### config.mk
export PLATFORM = ihp-sg13g2
export DESIGN_NAME = sram1rw_req_ctrl
export DESIGN_NICKNAME = d
export VERILOG_FILES = /design/src/rtl/sram1rw_req_ctrl_pkg.sv /design/src/rtl/sram1rw_req_ctrl_rsp_fifo.sv /design/src/rtl/sram1rw_req_ctrl.sv
export SDC_FILE = /design/constraint.sdc
export NUM_CORES = 1
export LEC_CHECK = 0
export BUFFER_PORTS_ARGS = -buffer_cell sg13g2_buf_2
export CAP_MARGIN = 20
export CORE_ASPECT_RATIO = 0.9
export CORE_UTILIZATION = 58
export CTS_CLUSTER_SIZE = 7
export DETAILED_ROUTE_END_ITERATION = 8
export GPL_TIMING_DRIVEN = 0
export HOLD_SLACK_MARGIN = 0.08
export PLACE_DENSITY = 0.9
export RECOVER_POWER = 50
export SLEW_MARGIN = 15
export SYNTH_ARGS = -nofsm -noshare
export SYNTH_HDL_FRONTEND = slang
export SYNTH_SLANG_ARGS = --single-unit
### constraint.sdc
create_clock -name CE -period 2 [get_ports CE]
set_input_delay 0.2 -clock CE [delete_from_list [all_inputs] [get_ports CE]]
set_output_delay 0.2 -clock CE [all_outputs]
set_load 0.05 [all_outputs]
### src/rtl/sram1rw_req_ctrl_pkg.sv
`default_nettype none
// ============================================================================
// Module : sram1rw_req_ctrl_pkg
// Brief  : Shared defaults, FSM state type and byte-merge helper for the
//          single-port SRAM request controller.
// Rev    : 1.0 - initial release
// ============================================================================
package sram1rw_req_ctrl_pkg;

   localparam int DEFAULT_ADDR_W    = 8;
   localparam int DEFAULT_DATA_W    = 32;
   localparam int DEFAULT_RSP_DEPTH = 2;

   typedef enum logic [0:0] {
      IDLE   = 1'b0,
      RMW_WR = 1'b1
   } state_t;

   // Selects the new byte when its enable is set, otherwise keeps the old one.
   function automatic logic [7:0] byte_merge(input logic [7:0] old_byte,
                                             input logic [7:0] new_byte,
                                             input logic       en);
      return en ? new_byte : old_byte;
   endfunction

endpackage
`default_nettype wire

### src/rtl/sram1rw_req_ctrl_rsp_fifo.sv
`default_nettype none
// ============================================================================
// Module : sram_rsp_fifo
// Brief  : Small response FIFO holding read data until the consumer takes it.
//          Head entry is presented combinationally on rdata.
// Rev    : 1.0 - initial release
// ============================================================================
module sram_rsp_fifo #(
   parameter int DATA_W    = 32,
   parameter int RSP_DEPTH = 2,
   localparam int CNT_W    = $clog2(RSP_DEPTH + 1),
   localparam int PTR_W    = (RSP_DEPTH > 1) ? $clog2(RSP_DEPTH) : 1
) (
   input  logic              clk,
   input  logic              rst_n,
   input  logic              push,
   input  logic [DATA_W-1:0] wdata,
   input  logic              pop,
   output logic [DATA_W-1:0] rdata,
   output logic [CNT_W-1:0]  count,
   output logic              valid
);

   logic [DATA_W-1:0] mem [RSP_DEPTH];
   logic [PTR_W-1:0]  wr_ptr;
   logic [PTR_W-1:0]  rd_ptr;
   logic              full;
   logic              do_pop;
   logic              do_push;

   assign valid   = (count != '0);
   assign full    = (count == CNT_W'(RSP_DEPTH));
   assign do_pop  = pop && valid;
   // A push into a full FIFO is only legal when the head leaves on the same edge.
   assign do_push = push && (!full || do_pop);
   assign rdata   = mem[rd_ptr];

   // Pointer and occupancy tracking; pointers wrap at RSP_DEPTH.
   always_ff @(posedge clk or negedge rst_n) begin
      if (!rst_n) begin
         wr_ptr <= '0;
         rd_ptr <= '0;
         count  <= '0;
      end else begin
         if (do_push)
            wr_ptr <= (wr_ptr == PTR_W'(RSP_DEPTH - 1)) ? '0 : wr_ptr + 1'b1;
         if (do_pop)
            rd_ptr <= (rd_ptr == PTR_W'(RSP_DEPTH - 1)) ? '0 : rd_ptr + 1'b1;
         if (do_push && !do_pop)
            count <= count + 1'b1;
         else if (!do_push && do_pop)
            count <= count - 1'b1;
      end
   end

   // Storage array; contents need no reset since occupancy gates visibility.
   always_ff @(posedge clk) begin
      if (do_push)
         mem[wr_ptr] <= wdata;
   end

endmodule
`default_nettype wire

### src/rtl/sram1rw_req_ctrl.sv
`default_nettype none
// ============================================================================
// Module : sram1rw_req_ctrl
// Brief  : Valid/ready request front-end for a single-port SRAM macro with
//          active-low strobes. Handles reads, full writes and byte-masked
//          writes (read-modify-write), with an in-order response FIFO.
// Rev    : 1.0 - initial release
// ============================================================================
module sram1rw_req_ctrl
   import sram1rw_req_ctrl_pkg::*;
#(
   parameter int ADDR_W    = DEFAULT_ADDR_W,
   parameter int DATA_W    = DEFAULT_DATA_W,
   parameter int RSP_DEPTH = DEFAULT_RSP_DEPTH
) (
   input  logic                CE,
   input  logic                RSTB,
   input  logic                req_valid,
   output logic                req_ready,
   input  logic                req_we,
   input  logic [DATA_W/8-1:0] req_be,
   input  logic [ADDR_W-1:0]   req_addr,
   input  logic [DATA_W-1:0]   req_wdata,
   output logic                rsp_valid,
   input  logic                rsp_ready,
   output logic [DATA_W-1:0]   rsp_rdata,
   output logic [ADDR_W-1:0]   sram_A,
   output logic                sram_CSB,
   output logic                sram_WEB,
   output logic                sram_OEB,
   output logic [DATA_W-1:0]   sram_I,
   input  logic [DATA_W-1:0]   sram_O
);

   localparam int BE_W  = DATA_W / 8;
   localparam int CNT_W = $clog2(RSP_DEPTH + 1);

   state_t            state;
   logic              rd_inflight;
   logic [ADDR_W-1:0] rmw_addr;
   logic [BE_W-1:0]   rmw_be;
   logic [DATA_W-1:0] rmw_wdata;
   logic [DATA_W-1:0] merged;
   logic [CNT_W-1:0]  fifo_count;
   logic [CNT_W:0]    occupancy;
   logic              rd_credit;
   logic              accept;
   logic              acc_read;
   logic              acc_full_wr;
   logic              acc_partial;

   // Reads reserve a FIFO slot at issue, so in-flight reads count as occupied.
   assign occupancy = {1'b0, fifo_count} + (CNT_W + 1)'(rd_inflight);
   assign rd_credit = occupancy < (CNT_W + 1)'(RSP_DEPTH);

   // Gating with RSTB keeps ready low during reset yet high right after release.
   assign req_ready   = RSTB && (state == IDLE) && (req_we || rd_credit);
   assign accept      = req_valid && req_ready;
   assign acc_read    = accept && !req_we;
   assign acc_full_wr = accept && req_we && (&req_be);
   assign acc_partial = accept && req_we && (|req_be) && !(&req_be);

   // Byte merge of the freshly read word with the registered masked write data.
   always_comb begin
      merged = '0;
      for (int b = 0; b < BE_W; b++)
         merged[b*8 +: 8] = byte_merge(sram_O[b*8 +: 8], rmw_wdata[b*8 +: 8], rmw_be[b]);
   end

   // Macro strobes follow the accepted request so the macro acts on the same edge.
   always_comb begin
      sram_CSB = 1'b1;
      sram_WEB = 1'b1;
      sram_OEB = 1'b1;
      sram_A   = req_addr;
      sram_I   = req_wdata;
      if (state == RMW_WR) begin
         sram_CSB = 1'b0;
         sram_WEB = 1'b0;
         sram_A   = rmw_addr;
         sram_I   = merged;
      end else if (acc_read || acc_partial) begin
         sram_CSB = 1'b0;
         sram_OEB = 1'b0;
      end else if (acc_full_wr) begin
         sram_CSB = 1'b0;
         sram_WEB = 1'b0;
      end
   end

   // Control FSM: IDLE accepts requests, RMW_WR writes back the merged word.
   always_ff @(posedge CE or negedge RSTB) begin
      if (!RSTB) begin
         state       <= IDLE;
         rd_inflight <= 1'b0;
         rmw_addr    <= '0;
         rmw_be      <= '0;
         rmw_wdata   <= '0;
      end else begin
         rd_inflight <= acc_read;
         case (state)
            IDLE: begin
               if (acc_partial) begin
                  state     <= RMW_WR;
                  rmw_addr  <= req_addr;
                  rmw_be    <= req_be;
                  rmw_wdata <= req_wdata;
               end
            end
            RMW_WR:  state <= IDLE;
            default: state <= IDLE;
         endcase
      end
   end

   sram_rsp_fifo #(
      .DATA_W    (DATA_W),
      .RSP_DEPTH (RSP_DEPTH)
   ) u_rsp_fifo (
      .clk   (CE),
      .rst_n (RSTB),
      .push  (rd_inflight),
      .wdata (sram_O),
      .pop   (rsp_valid && rsp_ready),
      .rdata (rsp_rdata),
      .count (fifo_count),
      .valid (rsp_valid)
   );

endmodule
`default_nettype wire

Word level (Yosys, flattened, before mapping) --
Memories as Yosys holds them, arrays and structs flattened. Cells that the tools add are included.
Storage, ports and cells: bits in registers 50, memory bits (writable) 64, input port bits 81, word-level logic and storage cells 64, memories 1
Operators by class: add/subtract/negate cells 5, $lt $le $gt $ge 1, equality and inequality tests 1, muxes and demuxes 21, bitwise logic cells 1, reduce and logical (&&, ||, !) cells 26
Memories:
- u_rsp_fifo.mem | words 2, width 32, read ports 1, clocked after memory_dff 0, wr ports 1, line sram1rw_req_ctrl_rsp_fifo.sv:24 | logic [DATA_W-1:0] mem [RSP_DEPTH];
Operators by type and width (number):
- $mux 8 | 5
- $mux 32 | 1
- $logic_and 1x1->1 | 13
- $mux 1 | 12
- $logic_not 1->1 | 5
- $mux 2 | 2
- $reduce_and 4->1 | 1
- $reduce_bool 2->1 | 2
- $reduce_or 4->1 | 1
- $add 2x1->3 | 1
- $logic_or 1x1->1 | 3
- $lt 3x2->1 const B | 1
- $add 1x1->1 const B | 2
- $add 2x1->2 const B | 1
- $eq 2x2->1 const B | 1
- $pmux 1 s2 | 1
- $reduce_and 2->1 | 1
- $sub 2x1->2 const B | 1
- $not 1->1 | 1

Depth between registers and ports, before layout --
Gate-level depths: netlist (run 1).
depth after elaboration 11, mapped depth 7, depth with buffers taken out 4

Modules after synthesis --
From an unflattened synthesis (run 1), not the netlist that was laid out.
Unflattened totals: cells, all modules 602, area total of the unflattened synthesis 11445.2 um^2
Modules (own cells, without submodules):
- sram_rsp_fifo | times used 1, cells each 337, area an instance 6638.9 um^2
- sram1rw_req_ctrl | times used 1, cells each 265, area an instance 4806.3 um^2

Worst setup path after synthesis (run 1) --
OpenSTA, ideal clock, no wires.
path kind reg2out, start point register state, end point output sram_I[0], arrival time 0.966 ns, required time 1.800 ns, setup slack 0.834 ns, cell stages (with the launch flop) 6, path through dfrbpq_1 buf_2 buf_1 buf_1 nor2_1 a21oi_1
Between the ends: longest elaborated chain between the ends 1
Ends and longest elaborated chain:
- start: declaration | line sram1rw_req_ctrl.sv:38 | state_t state;
- start signal: assignment | line sram1rw_req_ctrl.sv:94 | state <= IDLE;
- start signal: assignment | line sram1rw_req_ctrl.sv:104 | state <= RMW_WR;
- start signal: assignment | line sram1rw_req_ctrl.sv:110 | RMW_WR: state <= IDLE;
- $mux 32 | line sram1rw_req_ctrl.sv:77 | if (state == RMW_WR) begin
- end: declaration | line sram1rw_req_ctrl.sv:31 | output logic [DATA_W-1:0] sram_I,
No other way between the ends.

Worst setup path in the final report (run 1) --
start point input RSTB, end point register rmw_wdata[4]
Between the ends: longest elaborated chain between the ends 7
Ends and longest elaborated chain:
- start: declaration | line sram1rw_req_ctrl.sv:17 | input logic RSTB,
- $logic_and 1x1->1 (2 in a row) | line sram1rw_req_ctrl.sv:57 | assign req_ready = RSTB && (state == IDLE) && (req_we || rd_credit);
- $logic_and 1x1->1 | line sram1rw_req_ctrl.sv:58 | assign accept = req_valid && req_ready;
- $logic_and 1x1->1 (3 in a row) | line sram1rw_req_ctrl.sv:61 | assign acc_partial = accept && req_we && (|req_be) && !(&req_be);
- $reduce_and 2->1 (no source line)
- end signal: assignment | line sram1rw_req_ctrl.sv:107 | rmw_wdata <= req_wdata;
- end: declaration | line sram1rw_req_ctrl.sv:42 | logic [DATA_W-1:0] rmw_wdata;
No other way between the ends. A chain may end at the register's enable or synchronous reset.

==> flow_summary.yaml, run 1 <==
power:
  powerDensity_nw_per_um2: 721
  vdd_drop_max_mv: 6.33
  totalPowerFinal_mw: 11.0
  p_leak_nw: 322
sta:
  holdWs_ns: 0.152
  fin_crit_sh_pct: 94.4
  finalCriticalPeriod_ns: 1.89
  rsz0062_at_grt: "false"
  finalSetupTns_ns: 0
  drv_slew: 0
  clock_skew_ns: 0.00914
  drv_fanout: 1
  maxSlewHeadroom_pct: 82.7
  fmax_mhz: 530
  tightest_slew_ns: 0.434
  setup_viol: 0
  finalHoldViolCount: 0
die:
  core_um2: 17500
  floorplan.initialDensity_pct: 59.1
  ios: 158
  dieWidth_um: 176
  die-area_um2: 28400
  fp.dieH_um: 162
  rows: 33
  taps: 0
finish:
  fin_nets: 928
  nFillCells: 458
  n_antenna_cell: 0
  drive_above_1_share_pct: 25.5
  area_growth_syn_to_layout_pct: 47.3
global_route:
  grt_pass1_wl_mm: 45.7
  antenna_found_initial: 0
  grt_util_all_layers_pct: 14.8
  grt_pass1_vias: 5586
  grt_max_degree: 17
  grt_overflow: 0
worst_setup_path:
  cpMostUsedCell: "buf_2"
  crit_slowest_cell: "buf_2"
  r2r_start: "u_rsp_fifo.count[1]"
  cp-start-kind: "input pin"
  worstPathArrival_ns: 2.13
  slowest_delay_ns: 0.21
  cp_max_fo: 8
  worstPathRequired_ns: 2.24
  crit_type: "input pin to flip-flop"
  worstPathCellList: "buf_1 -> buf_1 -> buf_2 -> buf_2 -> nor2b_2 -> nand2_2 -> nor4_2 -> buf_8 -> buf_4 -> buf_16 -> buf_2 -> mux2_1"
  worstSetupEndpointType: "flip-flop"
  critPathLaunch: "RSTB"
logic_synthesis:
  ys_ff_latch: 114
  synth_warnings: 1
  ys_types: 28
  avgSynthCellArea_um2: 22.3
  netlist_area_um2: 10300
  syn_inst: 463
  ys_seq_area_share_pct: 54.0
detailed_routing:
  remaining_drc_errors: 0
  via_count: 5461
  ant_nets: 0
  first_pass_iters: 5
  dr.first_iter.drc_count: 502
  wl_mm: 31.2
  routedWlPerCell_um: 36.3
  avgViaCountPerCell: 6.36
placed_design:
  hpwl_mm: 18.9
  gp_congestion: 0.564
  io_buffer_count: 157
worst_hold_path:
  hp-start: "req_we"
  hold_path.class: "input pin to flip-flop"
clock_network:
  clock-root-buffer: "buf_8"
  cts_tree: "built"
  cts.sinks: 114
  cts_buffer_depth: 3
  h-tree-depth: 5
  postCtsSetupRepairBufs: 0
  cts_buffers: 49
  cts.reportedPaths.clkPinSlew_ns: 0.02
  clk_latency_ns: 0.37
run_status:
  violations: "max-fanout violations"
  status: "complete, but fails checks"
run:
  maxCapViolCount: 0
-- power breakdown --
part           switching (mW)  internal [mW]
registers               0.340           4.23
logic                    1.76           1.25
clock network            1.02           2.39
total                    3.11           7.86
-- stage by stage --
step	setup WS, ns	util [%]	cells	area, µm²
finish	0.112	87.1	859	15200
CTS	0.0243	87.7	859	15300
floorplan	0.834	-	526	10800
global placement	0.140	69.9	683	12200
detailed placement	-0.706	71.3	718	12500
global route	0.0384	87.1	859	15200
-- critical path, delay by kind of cell --
kind,cells,cell delay [ns]
buffers and inverters,8,1.24
AND/OR/NAND/NOR,3,0.45
multiplexers,1,0.21
-- path summary, 6_finish.rpt --
check | end | slack [ns] | cells after the start
setup / recovery | rmw_wdata[4] | 0.11 | 12
hold / removal | rd_inflight | 0.15 | 4
setup reg to reg | u_rsp_fifo.mem[0][5] | 0.19 | 7
hold reg to reg | u_rsp_fifo.wr_ptr | 0.31 | 1
max in group asynchronous | rmw_addr[0] | 1.33 | 4
min in group asynchronous | rmw_wdata[7] | 0.27 | 2
-- cell families after synthesis --
kind of cell	Yosys count	synth area share (%)
buffers and inverters	38	5.72
and+or+nand+nor	87	7.41
muxes	148	26.0
DFF	114	54.0
AOI/OAI and AO/OA	73	6.44
xor gates and xnor gates	2	0.281
other	1	0.0702
-- metal layers --
metal	global-route usage [%]	vias up	part of all wire (%)	wire [µm]
Metal4	1.83	0	9.4	2940
Metal5	0	-	0	0
Metal1	-	2437	-	-
Metal2	39.8	2659	52	16300
Metal3	20.1	365	38	12000
-- final cells by class --
type                       instances  area [µm²]  share of cell area [%]
timing repair buffer             270        2950                    19.4
multi-input combinational        310        4150                    27.2
sequential                       114        5580                    36.7
buffer                            34         483                    3.17
tie                               64         464                    3.05
inverter                           4        21.8                   0.143
clock buffer                      49        1500                    9.88
clock inverter                    14        76.2                   0.500
-- registers in the layout (all words and copies together), names as in the netlist --
signal / count
rmw_addr: 8
state: 1
u_rsp_fifo.mem: 64
rmw_be: 4
rmw_wdata: 32
u_rsp_fifo.count: 2
u_rsp_fifo.wr_ptr: 1
u_rsp_fifo.rd_ptr: 1
rd_inflight: 1
-- synthesized netlist by cell type --
library cell / n / area share (%)
or2_1: 1 / 0.088
nor4_2: 2 / 0.42
mux2_2: 4 / 0.77
mux2_1: 144 / 25
nand2_1: 2 / 0.14
a21oi_1: 69 / 6.1
xnor2_1: 2 / 0.28
buf_2: 1 / 0.088
buf_16: 5 / 2.2
or2_2: 1 / 0.11
nand3_1: 1 / 0.088
buf_1: 20 / 1.4
a21o_1: 1 / 0.12
nand3b_1: 2 / 0.25
nand4_1: 1 / 0.11
dfrbpq_1: 114 / 54
nor3_1: 1 / 0.088
nor2b_1: 33 / 2.9
tiehi: 1 / 0.070
nor2b_2: 1 / 0.12
nor2_2: 2 / 0.21
inv_1: 4 / 0.21
nor2_1: 36 / 2.5
buf_8: 8 / 1.8
nand2_2: 1 / 0.11
o21ai_1: 3 / 0.26
nand2b_1: 2 / 0.18
and2_1: 1 / 0.088
-- timing repair --
action | CTS | global route
hold endpoints to repair | 109 | 0
endpoints found under the setup margin | 40 | 47
pin swaps | 0 | 0
resized for setup | 3 | 8
hold buffers | 78 | 0
-- placed cells by master, fill, tap and decap left out --
cell and n:
a21o_1 1, a21oi_1 69, and2_1 1, buf_1 65
buf_16 20, buf_2 151, buf_4 1, buf_8 38
dfrbpq_1 114, dlygate4sd3_1 78, inv_1 18, mux2_1 144
mux2_2 4, nand2_1 2, nand2_2 1, nand2b_1 2
nand3_1 1, nand3b_1 2, nand4_1 1, nor2_1 38
nor2b_1 33, nor2b_2 1, nor3_1 1, nor4_2 2
o21ai_1 3, or2_1 1, or2_2 1, tiehi 64
xnor2_1 2
Power figures use the tool's default switching activity.
==> run 2: changes to the inputs <==
--- a/config.mk
+++ b/config.mk
@@ -7,12 +7,15 @@
 export LEC_CHECK = 0
 export BUFFER_PORTS_ARGS = -buffer_cell sg13g2_buf_2
 export CAP_MARGIN = 20
+export CELL_PAD_IN_SITES_DETAIL_PLACEMENT = 0
+export CELL_PAD_IN_SITES_GLOBAL_PLACEMENT = 2
 export CORE_ASPECT_RATIO = 0.9
-export CORE_UTILIZATION = 58
+export CORE_UTILIZATION = 40
 export CTS_CLUSTER_SIZE = 7
 export DETAILED_ROUTE_END_ITERATION = 8
 export GPL_TIMING_DRIVEN = 0
 export HOLD_SLACK_MARGIN = 0.08
+export MAX_ROUTING_LAYER = Metal4
 export PLACE_DENSITY = 0.9
 export RECOVER_POWER = 50
 export SLEW_MARGIN = 15
==> run 2 against run 1 <==
Effect of this change:
- the run still ends with max-fanout violations unresolved
- via count decreased by 15%
- final cell count increased by 0.12%
- largest power group unchanged
- critical path type unchanged
- critical path depth unchanged
- global-route usage decreased by 2.3 points
- largest cell class unchanged
- non-clock buffer count increased by 1
- design area increased by 0.13%
- first-iteration DRC count decreased by 59%
- wire length decreased by 17%
- fmax increased by 1.2%
- sequential share of layout area about the same
- die area increased by 35%
- sequential power decreased by 1%
==> flow_summary.yaml, run 2 (synthesis gave the netlist of run 1 again) <==
finish:
  top_register: "u_rsp_fifo.mem"
  final_cell_mix: "buf_2 (157), mux2_1 (144), dfrbpq_1 (114)"
  n_antenna_cell: 0
  fin_nets: 929
  utilization_pct: 61.2
  largestRegisters: "u_rsp_fifo.mem x64, rmw_wdata x32, rmw_addr x8"
  final_common_cell: "buf_2"
  stdcell_count: 860
  largest_register_ffs: 64
  area_growth_syn_to_layout_pct: 47.5
  design_area_um2: 15200
  drive_above_1_share_pct: 26.0
global_route:
  grt_overflow: 0
  grt_pass1_wl_mm: 38.7
  grt_util_all_layers_pct: 12.5
  antenna_found_initial: 0
  grt_max_degree: 17
  grt_pass1_vias: 5275
worst_setup_path:
  cp_max_fo: 8
  crit_type: "input pin to flip-flop"
  r2r_start: "u_rsp_fifo.count[1]"
  cp-start-kind: "input pin"
  r2r_slack_ns: 0.33
  critPathLaunch: "RSTB"
  rr_endpoint: "u_rsp_fifo.mem[1][26]"
  worstPathRequired_ns: 2.24
  worstSetupEndpointType: "flip-flop"
  worstPathArrival_ns: 2.11
  reg2reg_depth: 7
power:
  p_seq_share_pct: 42.0
  pwr-share-comb_pct: 27.0
  p_switching_mw: 2.86
  clkPwrFrac_pct: 31.0
  power.internal_mw: 7.87
  vdd_drop_max_mv: 9.15
  totalPowerFinal_mw: 10.7
  switching_share_pct: 26.7
  p_leak_nw: 749
  powerDensity_nw_per_um2: 704
run_status:
  violations: "max-fanout violations"
  status: "complete, but fails checks"
placed_design:
  io_buffer_count: 157
  gp_congestion: 0.694
  hpwl_mm: 19.7
  place_inst: 718
  placed_area_um2: 12500
detailed_routing:
  wl_mm: 25.8
  ant_nets: 0
  via_count: 4638
  first_pass_iters: 4
  remaining_drc_errors: 0
  routedWlPerCell_um: 30.0
  dr.first_iter.drc_count: 206
  avgViaCountPerCell: 5.39
sta:
  finalCriticalPeriod_ns: 1.87
  setup_viol: 0
  maxSlewHeadroom_pct: 83.5
  drv_slew: 0
  fin_crit_sh_pct: 93.3
  rsz0062_at_grt: "false"
  drv_fanout: 1
  holdWs_ns: 0.223
  fmax_mhz: 536
  tightest_slew_ns: 0.413
  clock_skew_ns: 0.00552
  finalHoldViolCount: 0
clock_network:
  cts_buffer_depth: 3
  cts_tree: "built"
  cts.sinks: 114
  cts_buffers: 49
  h-tree-depth: 5
  clk_latency_ns: 0.37
  cts.reportedPaths.clkPinSlew_ns: 0.02
  clock-root-buffer: "buf_8"
die:
  fp.dieH_um: 188
  core_um2: 24900
  floorplan.initialDensity_pct: 41.5
  rows: 39
  taps: 0
  die-area_um2: 38300
  ios: 158
  dieWidth_um: 204
run:
  maxCapViolCount: 0
worst_hold_path:
  hold_path.class: "input pin to asynchronous set/reset pin"
## run 2: layer usage
metal / track usage, % / routed length [µm] / vias up
Metal1: - / - / 2432
Metal3: 14.6 / 11300 / 59
Metal2: 22.2 / 13900 / 2147
Metal5: - / 0 / -
Metal4: 0.172 / 537 / 0
## run 2: how the worst max path moves through the flow
stage / to / slack, ns / cells past startpoint
floorplan: sram_I[0] / 0.83 / 5
CTS: rmw_wdata[2] / 0.03 / 12
global route: rmw_wdata[31] / 0.009 / 12
detailed placement: rmw_wdata[31] / -0.75 / 12
global placement: rmw_wdata[24] / 0.09 / 7
finish: rmw_wdata[29] / 0.13 / 12
## run 2: per-stage QoR
stage | setup TNS [ns] | worst slack, ns
after floorplan | 0 | 0.834
after global placement | 0 | 0.0910
after detailed placement | -27.64 | -0.750
after CTS | 0 | 0.0311
after global routing | 0 | 0.00940
final | 0 | 0.135
## run 2: cell type report
type,count,area (µm²)
Fill cell,1222,9660
Clock inverter,14,76.2
Clock buffer,49,1500
Inverter,4,21.8
Timing Repair Buffer,271,2970
Multi-Input combinational cell,310,4150
Sequential cell,114,5580
Buffer,34,483
Tie cell,64,464
## run 2: power groups by stage
stage | sequential, mW | combinational, mW | clock, mW
3_3_place_gp | 4.49 | 2.79 | 0
6_report | 4.51 | 2.90 | 3.33
4_1_cts | 4.51 | 2.97 | 3.35
5_1_grt | 4.57 | 3.09 | 3.48
3_5_place_dp | 4.53 | 2.86 | 0
2_1_floorplan | 4.43 | 2.08 | 0
## run 2: worst max-delay path, stage by stage
cell and delay, ns:
buf_2 0.06, buf_1 0.18, buf_2 0.19, buf_2 0.19, nor2b_2 0.16, nand2_2 0.10
nor4_2 0.19, buf_8 0.12, buf_2 0.22, buf_16 0.14, buf_2 0.16, mux2_1 0.20
## run 2: timing repair
action | 4_1_cts | 5_1_grt
endpoints found under the setup margin | 40 | 38
endpoints found under the hold margin | 110 | 0
cloned | 0 | 0
hold buffers | 79 | 0
resized for setup | 4 | 6
setup buffers | 0 | 0
==> run 3: changes to the inputs <==
==> constraint.sdc (replaced) <==
create_clock -name CE -period 2 [get_ports CE]
set_input_delay 0.2 -clock CE [delete_from_list [all_inputs] [get_ports CE]]
set_output_delay 0.2 -clock CE [all_outputs]
set_load 0.005 [all_outputs]
==> run 3 against run 2 <==
Effect of this change:
- the run still ends with max-fanout violations unresolved
- largest power group unchanged
- die area unchanged
- combinational power decreased by 31%
- clock-buffer cell count unchanged
- sequential cell count unchanged
- non-clock buffer count unchanged
- wire length hardly changed
- power down 8.3%
- design area about the same
- sequential share of layout area hardly changed
- critical endpoint unchanged
- setup slack worse by 0.012 ns
- sequential power about the same
==> flow_summary.yaml, run 3 (synthesis gave the netlist of run 1 again) <==
run_status:
  status: "complete, but fails checks"
  violations: "max-fanout violations"
sta:
  fin_crit_sh_pct: 93.9
  fmax_mhz: 533
  setup_viol: 0
  rsz0062_at_grt: "false"
  tightest_slew_ns: 0.415
  finalHoldViolCount: 0
  finalSetupTns_ns: 0
  drv_slew: 0
  fin_ws_ns: 0.123
  drv_fanout: 1
  maxSlewHeadroom_pct: 83.5
  finalCriticalPeriod_ns: 1.88
  clock_skew_ns: 0.00552
die:
  dieWidth_um: 204
  ios: 158
  core_um2: 24900
  fp.dieH_um: 188
  floorplan.initialDensity_pct: 41.5
  die-area_um2: 38300
  rows: 39
  taps: 0
power:
  p_leak_nw: 749
  vdd_drop_max_mv: 9.11
  powerDensity_nw_per_um2: 646
global_route:
  antenna_found_initial: 0
  grt_overflow: 0
  grt_pass1_vias: 5275
  grt_pass1_wl_mm: 38.7
  grt_util_all_layers_pct: 12.5
  grt_max_degree: 17
worst_setup_path:
  reg2reg_depth: 7
  crit_type: "input pin to flip-flop"
  cp_max_fo: 8
  r2r_slack_ns: 0.34
  cp-start-kind: "input pin"
  rr_endpoint: "u_rsp_fifo.mem[1][26]"
  worstSetupEndpointType: "flip-flop"
  worstPathArrival_ns: 2.12
  worstPathRequired_ns: 2.24
  r2r_start: "u_rsp_fifo.count[1]"
detailed_routing:
  dr.first_iter.drc_count: 191
  wl_metal3_mm: 11.3
  wl_mm: 25.8
  first_pass_iters: 4
  remaining_drc_errors: 0
  avgViaCountPerCell: 5.42
  via_count: 4661
  ant_nets: 0
  drt-metal2-wl_mm: 14.1
  routedWlPerCell_um: 30.0
  dr_wl_metal4_um: 309
clock_network:
  cts.reportedPaths.clkPinSlew_ns: 0.03
  cts_buffers: 49
  clock-root-buffer: "buf_8"
  cts_buffer_depth: 3
  cts.sinks: 114
  h-tree-depth: 5
  clk_latency_ns: 0.37
  cts_tree: "built"
placed_design:
  hpwl_mm: 19.7
  post-place-ws_ns: -0.750
  io_buffer_count: 157
  gp_congestion: 0.694
worst_hold_path:
  hold_path.class: "input pin to asynchronous set/reset pin"
finish:
  area_growth_syn_to_layout_pct: 47.4
  final_common_cell: "buf_2"
  top_register: "u_rsp_fifo.mem"
  fin_nets: 929
  drive_above_1_share_pct: 25.6
  n_antenna_cell: 0
  largest_register_ffs: 64
  final_cell_mix: "buf_2 (153), mux2_1 (144), dfrbpq_1 (114)"
  largestRegisters: "u_rsp_fifo.mem x64, rmw_wdata x32, rmw_addr x8"
run:
  maxCapViolCount: 0
==> run 3: changes by cell type in the layout (fill, tap and decap cells not counted) <==
cell	delta
buf_2	-4
buf_1	+4
==> run 3: area by class of cell <==
| class | count | area, µm² |
|---|---|---|
| inverter | 4 | 21.8 |
| tie | 64 | 464 |
| clock buffer | 49 | 1500 |
| clock inverter | 14 | 76.2 |
| fill | 1226 | 9670 |
| timing repair buffer | 271 | 2960 |
| buffer | 34 | 483 |
| multi-input combinational | 310 | 4150 |
| sequential | 114 | 5580 |
==> run 3: metal layers <==
layer   part of all wire, %  track usage, %  vias to the layer above
Metal1                    -               -                     2431
Metal2                   55            22.2                     2179
Metal3                   44            14.6                       51
Metal4                  1.2           0.172                        0
Metal5                    0               -                        -
==> run 3: repair_timing <==
| item | 4_1_cts | 5_1_grt |
|---|---|---|
| hold buffers | 79 | 0 |
| gates resized for setup | 4 | 5 |
| setup endpoints to repair | 40 | 26 |
| setup buffers | 0 | 0 |
| endpoints found under the hold margin | 110 | 0 |
==> run 3: worst max path at each step <==
stage / start / to / cells past startpoint
after global placement: RSTB / rmw_wdata[24] / 7
final: RSTB / rmw_wdata[29] / 12
after detailed placement: RSTB / rmw_wdata[31] / 12
after global routing: RSTB / rmw_wdata[31] / 12
after CTS: RSTB / rmw_wdata[2] / 12
after floorplan: RSTB / rmw_be[0] / 6
==> run 3: critical path: stages <==
cell and delay (ns):
buf_2 0.06, buf_1 0.18, buf_2 0.20, buf_2 0.19, nor2b_2 0.16, nand2_2 0.10, nor4_2 0.19, buf_8 0.12
buf_2 0.22, buf_16 0.14, buf_2 0.17, mux2_1 0.20
==> run 3: metrics by stage <==
step                      total power [mW]  instance area (µm²)  hold WS (ns)  std cells  utilization, %
after floorplan                       5.61                10800         0.281        526               -
after global placement                6.38                12200         0.292        683            49.1
after detailed placement              6.48                12500         0.295        718            50.1
after CTS                             9.93                15300         0.222        860            61.6
after global routing                  10.2                15200         0.236        860            61.2
final                                 9.84                15200         0.223        860            61.2
==> run 3: power by group <==
group / switching [mW] / internal (mW)
sequential: 0.275 / 4.23
combinational: 0.775 / 1.23
clock: 0.942 / 2.39
